<file path="src/rtl/cpu_transmissor.sv">
// CPU-side initiator of the four-phase send/ack handshake toward the peripheral.
// Resynchronises per_ack, supervises the request with a timeout and counts completed transfers.
module cpu_transmissor #(
  parameter int DATA_W  = 4,
  parameter int TIMEOUT = 64,
  parameter int CNT_W   = 8
) (
  input  logic              cpu_clk,
  input  logic              cpu_rst,
  input  logic              cpu_valid,
  input  logic [DATA_W-1:0] cpu_dados,
  output logic              cpu_ready,
  output logic              per_send,
  output logic [DATA_W-1:0] out_per_dados,
  input  logic              per_ack,
  output logic              tx_done,
  output logic              tx_err,
  output logic [CNT_W-1:0]  tx_count
);

  localparam int TMO_W = (TIMEOUT > 1) ? $clog2(TIMEOUT) : 1;
  localparam logic [TMO_W-1:0] TMO_LAST = (TIMEOUT > 0) ? TMO_W'(TIMEOUT - 1) : '0;

  typedef enum logic [1:0] {
    IDLE,
    SEND,
    WAIT_LOW
  } state_t;

  state_t             state_reg, state_next;
  logic               send_reg, send_next;
  logic [DATA_W-1:0]  data_reg, data_next;
  logic               done_reg, done_next;
  logic               err_reg, err_next;
  logic [CNT_W-1:0]   count_reg, count_next;
  logic [TMO_W-1:0]   tmo_reg, tmo_next;
  logic               abort_reg, abort_next;
  logic               ack_s1_reg, ack_s_reg;

  always_ff @(posedge cpu_clk) begin
    if (cpu_rst) begin
      state_reg  <= IDLE;
      send_reg   <= 1'b0;
      data_reg   <= '0;
      done_reg   <= 1'b0;
      err_reg    <= 1'b0;
      count_reg  <= '0;
      tmo_reg    <= '0;
      abort_reg  <= 1'b0;
      ack_s1_reg <= 1'b0;
      ack_s_reg  <= 1'b0;
    end else begin
      state_reg  <= state_next;
      send_reg   <= send_next;
      data_reg   <= data_next;
      done_reg   <= done_next;
      err_reg    <= err_next;
      count_reg  <= count_next;
      tmo_reg    <= tmo_next;
      abort_reg  <= abort_next;
      ack_s1_reg <= per_ack;
      ack_s_reg  <= ack_s1_reg;
    end
  end

  always_comb begin
    state_next = state_reg;
    send_next  = send_reg;
    data_next  = data_reg;
    done_next  = 1'b0;
    err_next   = err_reg;
    count_next = count_reg;
    tmo_next   = tmo_reg;
    abort_next = abort_reg;
    case (state_reg)
      IDLE: begin
        if (cpu_valid) begin
          data_next  = cpu_dados;
          send_next  = 1'b1;
          tmo_next   = '0;
          abort_next = 1'b0;
          state_next = SEND;
        end
      end
      SEND: begin
        // An ack arriving on the expiry cycle still counts as success.
        if (ack_s_reg) begin
          send_next  = 1'b0;
          state_next = WAIT_LOW;
        end else if (TIMEOUT != 0 && tmo_reg == TMO_LAST) begin
          send_next  = 1'b0;
          err_next   = 1'b1;
          abort_next = 1'b1;
          state_next = WAIT_LOW;
        end else begin
          tmo_next = tmo_reg + 1'b1;
        end
      end
      WAIT_LOW: begin
        if (!ack_s_reg) begin
          state_next = IDLE;
          if (!abort_reg) begin
            done_next  = 1'b1;
            count_next = count_reg + 1'b1;
          end
        end
      end
      default: state_next = IDLE;
    endcase
  end

  assign cpu_ready     = (state_reg == IDLE) && !cpu_rst;
  assign per_send      = send_reg;
  assign out_per_dados = data_reg;
  assign tx_done       = done_reg;
  assign tx_err        = err_reg;
  assign tx_count      = count_reg;

endmodule

</file>
<file path="config.mk">
export PLATFORM = ihp-sg13g2
export DESIGN_NAME = cpu_transmissor
export DESIGN_NICKNAME = d
export VERILOG_FILES = /design/src/rtl/cpu_transmissor.sv
export SDC_FILE = /design/constraint.sdc
export NUM_CORES = 1
export LEC_CHECK = 0
export ABC_CLOCK_PERIOD_IN_PS = 2600
export BUFFER_PORTS_ARGS = -buffer_cell sg13g2_buf_2
export CORE_MARGIN = 24
export CORE_UTILIZATION = 55
export DETAILED_ROUTE_END_ITERATION = 8
export PLACE_DENSITY = 0.8
export SYNTH_ARGS = -nofsm -noshare
export SYNTH_HDL_FRONTEND = slang
export SYNTH_SLANG_ARGS = --single-unit
</file>
<file path="constraint.sdc">
create_clock -name cpu_clk -period 2.6 [get_ports cpu_clk]
set_input_delay 0.52 -clock cpu_clk [delete_from_list [all_inputs] [get_ports cpu_clk]]
set_output_delay 0.52 -clock cpu_clk [all_outputs]
set_load 0.01 [all_outputs]
</file>
==> run metrics, run 1 <==
fin crit share=0.509; startpoint class of the critical path=primary input; detailed-route via count=between 1000 and 1500; flop2flop setup slack=1460 ps; critical path's top delay family=buffers and inverters; fraction of layout cells with a size suffix above 1=0.147; Vert. Die Dim=roughly 110 µm; Buf/Inv on CP=2; Worst R2R Path Depth=4; PD cells=around 260 nW/µm²; antenna violations before repair=0; area grow syn2layout=17.3%; Worst Tran Pin Value=~280 ps; largest net degree at the start of global routing=9; maxcap violations=0; RePlAce Congestion=about 0.5; static leakage=about 83 nW; crit path max fanout=7; outcome=finished, final reports clean; Final Core Density=0.694; most frequent cells in the layout=buf_2, dfrbpq_1, tiehi; DRT Pass-1 Iters=4; worst r2r src=state_reg[0]; 1st-iter DRT viols=around 70; TritonCTS Buffers=5; most common cell after layout, fill and taps aside=buf_2; Final TNS setup=0 ps; first-pass GRT wire length=roughly 6400 µm; Final Max Slew Viols=0; antenna cells=0; Post-Route WL=between 3000 and 4000 µm; Max rail drop VDD=~0.0035 V; DPL Wire Length=approximately 3200 µm; crit path to=cpu_ready; max-fanout violation count=0; slowest library cell on the worst path=buf_2; post-synthesis cell type count=25; initial core utilization=0.592; CP endpoint kind=output pin; Crit path depth=3; Clk Latency, worst-skew pair=approximately 200 ps; Post-CTS Setup Bufs=0; drt wl/cell=20.8 µm; Die Wd=between 100 and 150 µm; max reg flops=8; Post-CTS Resized=0; Row Count=16; clk buf depth=2; Setup crit start=cpu_rst; CTS hold repair buffers=0; GRT Overall Usage=0.0462; n_taps=0; Worst R2R End=tmo_reg[3]; Gate Count Post-Synth=137; CP max stage delay=between 100 and 150 ps; Worst Hold Class=reg2reg; sequential cell area fraction in the yosys report=0.553; WP data arrival=roughly 800 ps; Max Clock Skew=around 6 ps; Post-Syn Area=2300 µm²; RSZ-0062 raised after global routing=false; number of global-route vias before repair=about 1100; nets=198; fin crit period=roughly 1300 ps; f_max=755 MHz; # port buffers=23; CTS clk-pin slew, worst paths=approximately 70 ps; relative slew slack=0.888; CTS H-Tree Depth=2; CTS tree=built; endpoints failing hold=0; CP most frequent cell=buf_2; total core area=between 3000 and 4000 µm²; Root Driver=buf_2; Residual DRC=0; number of I/O pins=24; CP Cell Sequence=buf_2, nor3_1, buf_2; fill cell count=roughly 200; syn_area_per_cell=16.8 µm²; Req. time, crit path=~2100 ps; Yosys warnings=1; clk sinks=26; total grt overflow=0; final setup fails=0; ANT nets after route=0; vias per cell=5.56; die area=between 10000 and 15000 µm²; synthesized flop and latch total=26; CP Class=in2out
[power by group]
part | switching [mW] | total (mW) | internal (mW)
Clock | 0.0777 | 0.119 | 0.0410
Combinational | 0.0281 | 0.0446 | 0.0164
Sequential | 0.00544 | 0.552 | 0.547
Total | 0.111 | 0.716 | 0.604
[cells by family (layout without fill, tap and decap cells)]
| group | count (synthesis) | after routing | synth area share |
|---|---|---|---|
| flops | 26 | 26 | 0.553 |
| simple gates | 68 | 68 | 0.258 |
| xor+xnor | 8 | 8 | 0.0504 |
| other cells | 1 | 26 | 0.00315 |
| buf+inv | 14 | 42 | 0.0528 |
| compound gates | 20 | 20 | 0.0827 |
[worst min-delay path by stage]
stage,cells past startpoint,end,from,slack [ps]
3_5_place_dp,1,ack_s_reg,ack_s1_reg,260
5_1_grt,1,ack_s_reg,ack_s1_reg,300
2_1_floorplan,1,ack_s_reg,ack_s1_reg,250
3_3_place_gp,1,ack_s_reg,ack_s1_reg,250
6_report,1,ack_s_reg,ack_s1_reg,280
4_1_cts,1,ack_s_reg,ack_s1_reg,280
[synth_stat cells, drive strengths merged]
library cell  number  share of area
nand4              7          0.033
inv                7          0.017
nand2b             3          0.012
dfrbpq            26           0.55
nand3              6          0.024
a221oi             1         0.0063
a21o               1         0.0055
nor4               4          0.019
xor2               3          0.019
and3               1         0.0055
a21oi             13          0.051
nand2             11          0.035
and2               3          0.012
o21ai              5          0.020
nor2b              6          0.024
nand3b             1         0.0055
tiehi              1         0.0032
buf                7          0.036
or2                2         0.0079
nor2              17          0.054
nor3               7          0.028
xnor2              5          0.032
[metrics by stage]
| stage | hold slack (ps) | total power [mW] | worst slack, ps | instances | cell area (µm²) |
|---|---|---|---|---|---|
| after floorplan | 246 | 0.595 | 1140 | 162 | 2480 |
| after global placement | 251 | 0.605 | 1260 | 183 | 2650 |
| after detailed placement | 264 | 0.608 | 1270 | 183 | 2650 |
| after CTS | 283 | 0.719 | 1270 | 190 | 2700 |
| after global routing | 301 | 0.741 | 1260 | 190 | 2700 |
| final | 280 | 0.716 | 1280 | 190 | 2700 |
[final cells by class]
cell class / instances / area [µm²] / share of cell area
clock buffers: 5 / 45.4 / 0.0168
clock inverters: 2 / 10.9 / 0.00403
inverters: 7 / 38.1 / 0.0141
multi-input cells: 96 / 900 / 0.333
flip-flops and latches: 26 / 1270 / 0.471
tie cells: 26 / 189 / 0.0698
repair buffers: 28 / 245 / 0.0907
[worst register-to-register path, stage by stage (launching register included)]
cell      delay (ps)
dfrbpq_1         280
nand2b_1         110
nor2_1           240
nand4_1          190
a221oi_1         190
[routing by layer]
layer / track usage / wire length (µm) / up-vias
Metal4: 0.000380 / 125 / 0
Metal3: 0.0708 / 1720 / 27
Metal2: 0.120 / 2100 / 468
Metal1: - / - / 561
Metal5: 0 / 0 / -
Note: power is estimated with default switching activity, not from simulation.
==> inputs of run 2 (changes only) <==
- ABC_AREA: default -> 1
- ABC_CLOCK_PERIOD_IN_PS: 2600 -> 1100
- CORE_UTILIZATION: 55 -> 49
- PLACE_DENSITY: 0.8 -> 0.76
- clock period: 2.6 -> 1.1 ns (I/O delays scaled with it)
==> run metrics, run 2 <==
CTS tree=built; CTS clk-pin slew, worst paths=70 ps (about the same); first-pass GRT wire length=6000 µm (-6.4%); DPL Wire Length=3000 µm (-6.1%); die area=13300 µm² (+4.9%); outcome=finished, final reports clean; antenna cells=0 (unchanged); max reg flops=8 (unchanged); fin crit share=0.922; Setup WS post-layout=86.0 ps (-1190 ps); area grow syn2layout=22.5%; RePlAce Congestion=0.497 (-1.1%); 1st-iter DRT viols=26 (-62%); Row Count=17 (+1); WP data arrival=1100 ps (+300 ps); Gate Count Post-Synth=145 (+5.8%); syn_area_per_cell=15.4 µm² (-8.6%); number of global-route vias before repair=1037 (-2.9%); initial core utilization=0.516 (-0.0763); Root Driver=buf_2; Req. time, crit path=1180 ps (-900 ps); startpoint class of the critical path=flop; most frequent cells in the layout=buf_2, tiehi, inv_1; fraction of layout cells with a size suffix above 1=0.206 (+0.0585); total core area=4320 µm² (+11%); TritonCTS Buffers=5 (unchanged); maxcap violations=0 (unchanged); static leakage=108 nW (+30%); detailed-route via count=1020 (-3.4%); GRT Overall Usage=0.0392 (-0.00694); sequential cell area fraction in the yosys report=0.572 (+0.0189); cell with the most instances after synthesis=dfrbpq_1; Die Wd=115 µm (+2.4%); Max rail drop VDD=0.00347 V (-1.5%); Post-Route WL=3700 µm (-6.4%); Vert. Die Dim=115 µm (+2.4%); Yosys warnings=1 (unchanged); Design Area, Final=2730 µm² (+0.94%); Max Clock Skew=5.23 ps (-0.688 ps); max-fanout violation count=0 (unchanged); Residual DRC=0 (unchanged); drt wl/cell=18.1 µm (-13%); ANT nets after route=0 (unchanged); total grt overflow=0 (unchanged); area post-placement=2650 µm² (unchanged); commonest register cell after synthesis=dfrbpq_1; n_taps=0 (unchanged); crit path max fanout=5 (-2); DRT Pass-1 Iters=4 (unchanged); f_max=between 900 and 1000 MHz; Final Max Slew Viols=0 (unchanged); post-synthesis cell type count=17 (-32%); Synth top cells by count=dfrbpq_1, inv_1, a21oi_1, nor2_1, nand2_1; largest net degree at the start of global routing=9 (unchanged); clk sinks=26 (unchanged); fill cell count=233 (+19%); number of I/O pins=24 (unchanged); Clk Latency, worst-skew pair=200 ps (about the same); synth top area cells=dfrbpq_1, a21oi_1, nor2_1; Worst Tran Pin Value=185 ps (-96.2 ps); worst slack, placed=37.6 ps (-1230 ps); Post-Syn Area=2230 µm² (-3.3%); CP Class=reg2reg; vias per cell=5.00 (-10%); clk buf depth=2 (unchanged); antenna violations before repair=0 (unchanged); endpoints failing hold=0 (unchanged); fin crit period=just over 1000 ps; relative slew slack=0.926 (+0.0383); cell taking the most area after synthesis=dfrbpq_1; CTS H-Tree Depth=2 (unchanged); # port buffers=23 (unchanged); final setup fails=0 (unchanged); area share of the largest cell type after synthesis=0.572 (+0.0189); most common cell after layout, fill and taps aside=buf_2; synthesized flop and latch total=26 (unchanged); nets=212 (+7.1%); area of the multi-input gates=811 µm² (-9.9%); Worst Hold Class=in2reg; Tot Pwr=1.80 mW (+150%); Register Area=1280 µm² (+0.43%); CP endpoint kind=flop; PD cells=661 nW/µm² (+150%)
run 2: final timing paths:
kind | from | to | slack (ps) | cells after the start
min | per_ack | ack_s1_reg | 160 | 2
max reg2reg | state_reg[0] | tx_count[7] | 90 | 7
min reg2reg | ack_s1_reg | ack_s_reg | 270 | 1
max | state_reg[0] | tx_count[7] | 90 | 7
run 2: kinds of logic after synthesis:
group / synth area share
simple gates: 0.246
other cells: 0.00326
buf+inv: 0.0685
compound gates: 0.110
flops: 0.572
run 2: timing repair:
| action | CTS | global route |
|---|---|---|
| setup buffers | 0 | 0 |
| resized for setup | 0 | 8 |
| endpoints found under the setup margin | 0 | 12 |
| hold buffers | 0 | 0 |
| hold endpoints to repair | 0 | 0 |
run 2: cell type report:
cell class / count / area share
clock buffer: 5 / 0.0166
clock inverter: 2 / 0.00399
inverter: 23 / 0.0479
multi-input combinational: 92 / 0.297
sequential: 26 / 0.469
tie: 26 / 0.0692
timing repair buffer: 30 / 0.0958
run 2: critical path, cell delays in order (launching register included):
cell and delay (ps):
dfrbpq_2 220, inv_1 50, nand2_1 90, nor2_2 110
nand3_1 140, nor2b_2 130, a21oi_1 90, nor2_1 70
run 2: where the power goes:
group,internal (mW),switching [mW]
logic,0.0650,0.109
clock network,0.0970,0.188
registers,1.32,0.0191
total,1.49,0.316
run 2: per-stage QoR:
stage / util / setup TNS (ps) / std cells / hold slack [ps]
3_5_place_dp: 0.613 / 0 / 197 / 255
6_report: 0.632 / 0 / 204 / 158
2_1_floorplan: - / 0 / 170 / 246
5_1_grt: 0.632 / -20.3 / 204 / 136
3_3_place_gp: 0.613 / 0 / 197 / 249
4_1_cts: 0.626 / 0 / 204 / 151
run 2: layer usage:
metal | routed length, µm | track usage | vias to the layer above
Metal5 | 0 | 0 | -
Metal4 | 115 | 0 | 0
Metal3 | 1610 | 0.0621 | 23
Metal2 | 1970 | 0.0990 | 418
Metal1 | - | - | 579
==> inputs of run 3 (changes only) <==
--- a/config.mk
+++ b/config.mk
@@ -7,10 +7,12 @@
 export LEC_CHECK = 0
 export ABC_AREA = 1
-export ABC_CLOCK_PERIOD_IN_PS = 1100
+export ABC_CLOCK_PERIOD_IN_PS = 1300
 export BUFFER_PORTS_ARGS = -buffer_cell sg13g2_buf_2
+export CELL_PAD_IN_SITES_DETAIL_PLACEMENT = 1
+export CELL_PAD_IN_SITES_GLOBAL_PLACEMENT = 1
 export CORE_MARGIN = 24
-export CORE_UTILIZATION = 49
+export CORE_UTILIZATION = 46
 export DETAILED_ROUTE_END_ITERATION = 8
-export PLACE_DENSITY = 0.76
+export PLACE_DENSITY_LB_ADDON = 0.1
 export SYNTH_ARGS = -nofsm -noshare
 export SYNTH_HDL_FRONTEND = slang
==> constraint.sdc (replaced) <==
create_clock -name cpu_clk -period 1.3 [get_ports cpu_clk]
set_input_delay 0.195 -clock cpu_clk [delete_from_list [all_inputs] [get_ports cpu_clk]]
set_output_delay 0.195 -clock cpu_clk [all_outputs]
set_load 0.01 [all_outputs]
==> run metrics, run 3 (synthesis gave the netlist of run 2 again) <==
CTS hold repair buffers=0 (unchanged); clk sinks=26 (unchanged); Max rail drop VDD=0.00558 V (+61%); # port buffers=23 (unchanged); outcome=finished, final reports clean; clk buf depth=2 (unchanged); number of global-route vias before repair=1103 (+6.4%); CTS tree=built; Post-Route WL=4330 µm (+17%); Die Wd=118 µm (+1.9%); area grow syn2layout=21.4%; CTS H-Tree Depth=2 (unchanged); Final Core Density=0.609 (-0.0229); 1st-iter DRT viols=61 (+130%); max-fanout violation count=0 (unchanged); Req. time, crit path=1390 ps (+210 ps); CP endpoint kind=flop; Final Max Slew Viols=0 (unchanged); antenna cells=0 (unchanged); CTS clk-pin slew, worst paths=80 ps (about the same); Max Clock Skew=7.75 ps (+2.52 ps); DRT Pass-1 Iters=4 (unchanged); die area=13800 µm² (+3.8%); final setup fails=0 (unchanged); nets=212 (unchanged); n_taps=0 (unchanged); detailed-route via count=1032 (+1.2%); TritonCTS Buffers=5 (unchanged); Residual DRC=0 (unchanged); total grt overflow=0 (unchanged); initial core utilization=0.501 (-0.0143); total core area=4440 µm² (+2.9%); Top Metal Used=Metal5; Worst Hold Class=in2reg; Vert. Die Dim=118 µm (+1.9%); fraction of layout cells with a size suffix above 1=0.172 (-0.0343); most common cell after layout, fill and taps aside=buf_2; Root Driver=buf_2; ANT nets after route=0 (unchanged); static leakage=94.5 nW (-13%); fill cell count=323 (+39%); f_max=875 MHz (-11%); most frequent cells in the layout=buf_2, dfrbpq_1, tiehi; Worst Tran Pin Value=352 ps (+168 ps); CP Class=reg2reg; WP data arrival=1240 ps (+140 ps); Clk Latency, worst-skew pair=210 ps (about the same); WL Metal3=1810 µm (+12%); Row Count=17 (unchanged); RePlAce Congestion=0.517 (+3.9%); RSZ-0062 raised after global routing=false; antenna violations before repair=0 (unchanged); first-pass GRT wire length=7010 µm (+17%); DPL Wire Length=3500 µm (+16%); max reg flops=8 (unchanged); area post-placement=2620 µm² (-0.82%); Metal2 WL=2440 µm (+24%); number of I/O pins=24 (unchanged); Final TNS setup=0 ps (unchanged); vias per cell=5.06 (+1.2%); relative slew slack=0.859 (-0.0668); crit path max fanout=7 (+2); startpoint class of the critical path=flop; largest net degree at the start of global routing=9 (unchanged); GRT Overall Usage=0.0460 (+0.00675); fin crit share=0.879 (-0.0426); Metal4 WL=65 µm (-43%); maxcap violations=0 (unchanged); Design Area, Final=2700 µm² (-0.86%); PD cells=564 nW/µm² (-15%); fin crit period=1140 ps (+129 ps); endpoints failing hold=0 (unchanged); drt wl/cell=21.2 µm (+17%)
run 3: critical path, cell delays in order, from the launching register on:
cell	delay [ps]
dfrbpq_1	240
nor2_1	110
nand2_1	140
o21ai_1	190
nand3_1	180
o21ai_1	120
a21oi_1	50
run 3: worst paths after layout:
path                                   start          to  slack, ps  cells past startpoint
worst max-delay path            state_reg[1]  tmo_reg[4]        160                      6
worst min-delay path                 cpu_rst    per_send        140                      2
worst max register to register  state_reg[1]  tmo_reg[4]        160                      6
worst min register to register    ack_s1_reg   ack_s_reg        260                      1
run 3: timing repair:
item                       4_1_cts  5_1_grt
setup endpoints to repair        0        1
setup buffers                    0        3
resized for setup                0        0
run 3: through the flow:
step / setup slack, ps / hold WS, ps / cells / power (mW)
floorplan: 337 / 246 / 170 / 1.25
global placement: 247 / 248 / 194 / 1.29
detailed placement: 183 / 257 / 194 / 1.30
CTS: 157 / 135 / 201 / 1.53
global route: 20.2 / 116 / 204 / 1.59
finish: 157 / 142 / 204 / 1.53
run 3: layout make-up:
cell class              instances  area [µm²]  share of cell area
tie cells                      26         189              0.0698
clock inverters                 2        10.9             0.00403
flip-flops and latches         26        1270               0.471
inverters                      23         131              0.0483
repair buffers                 30         261              0.0966
clock buffers                   5        45.4              0.0168
multi-input cells              92         793               0.293
run 3: where the power goes:
group / internal, mW / switching, mW
clock: 0.0822 / 0.165
combinational: 0.0510 / 0.0925
sequential: 1.12 / 0.0173
run 3: per-layer routing:
layer / vias to the layer above / GRT usage
Metal1: 574 / -
Metal2: 450 / 0.121
Metal3: 6 / 0.0689
Metal4: 2 / 0
Metal5: - / 0
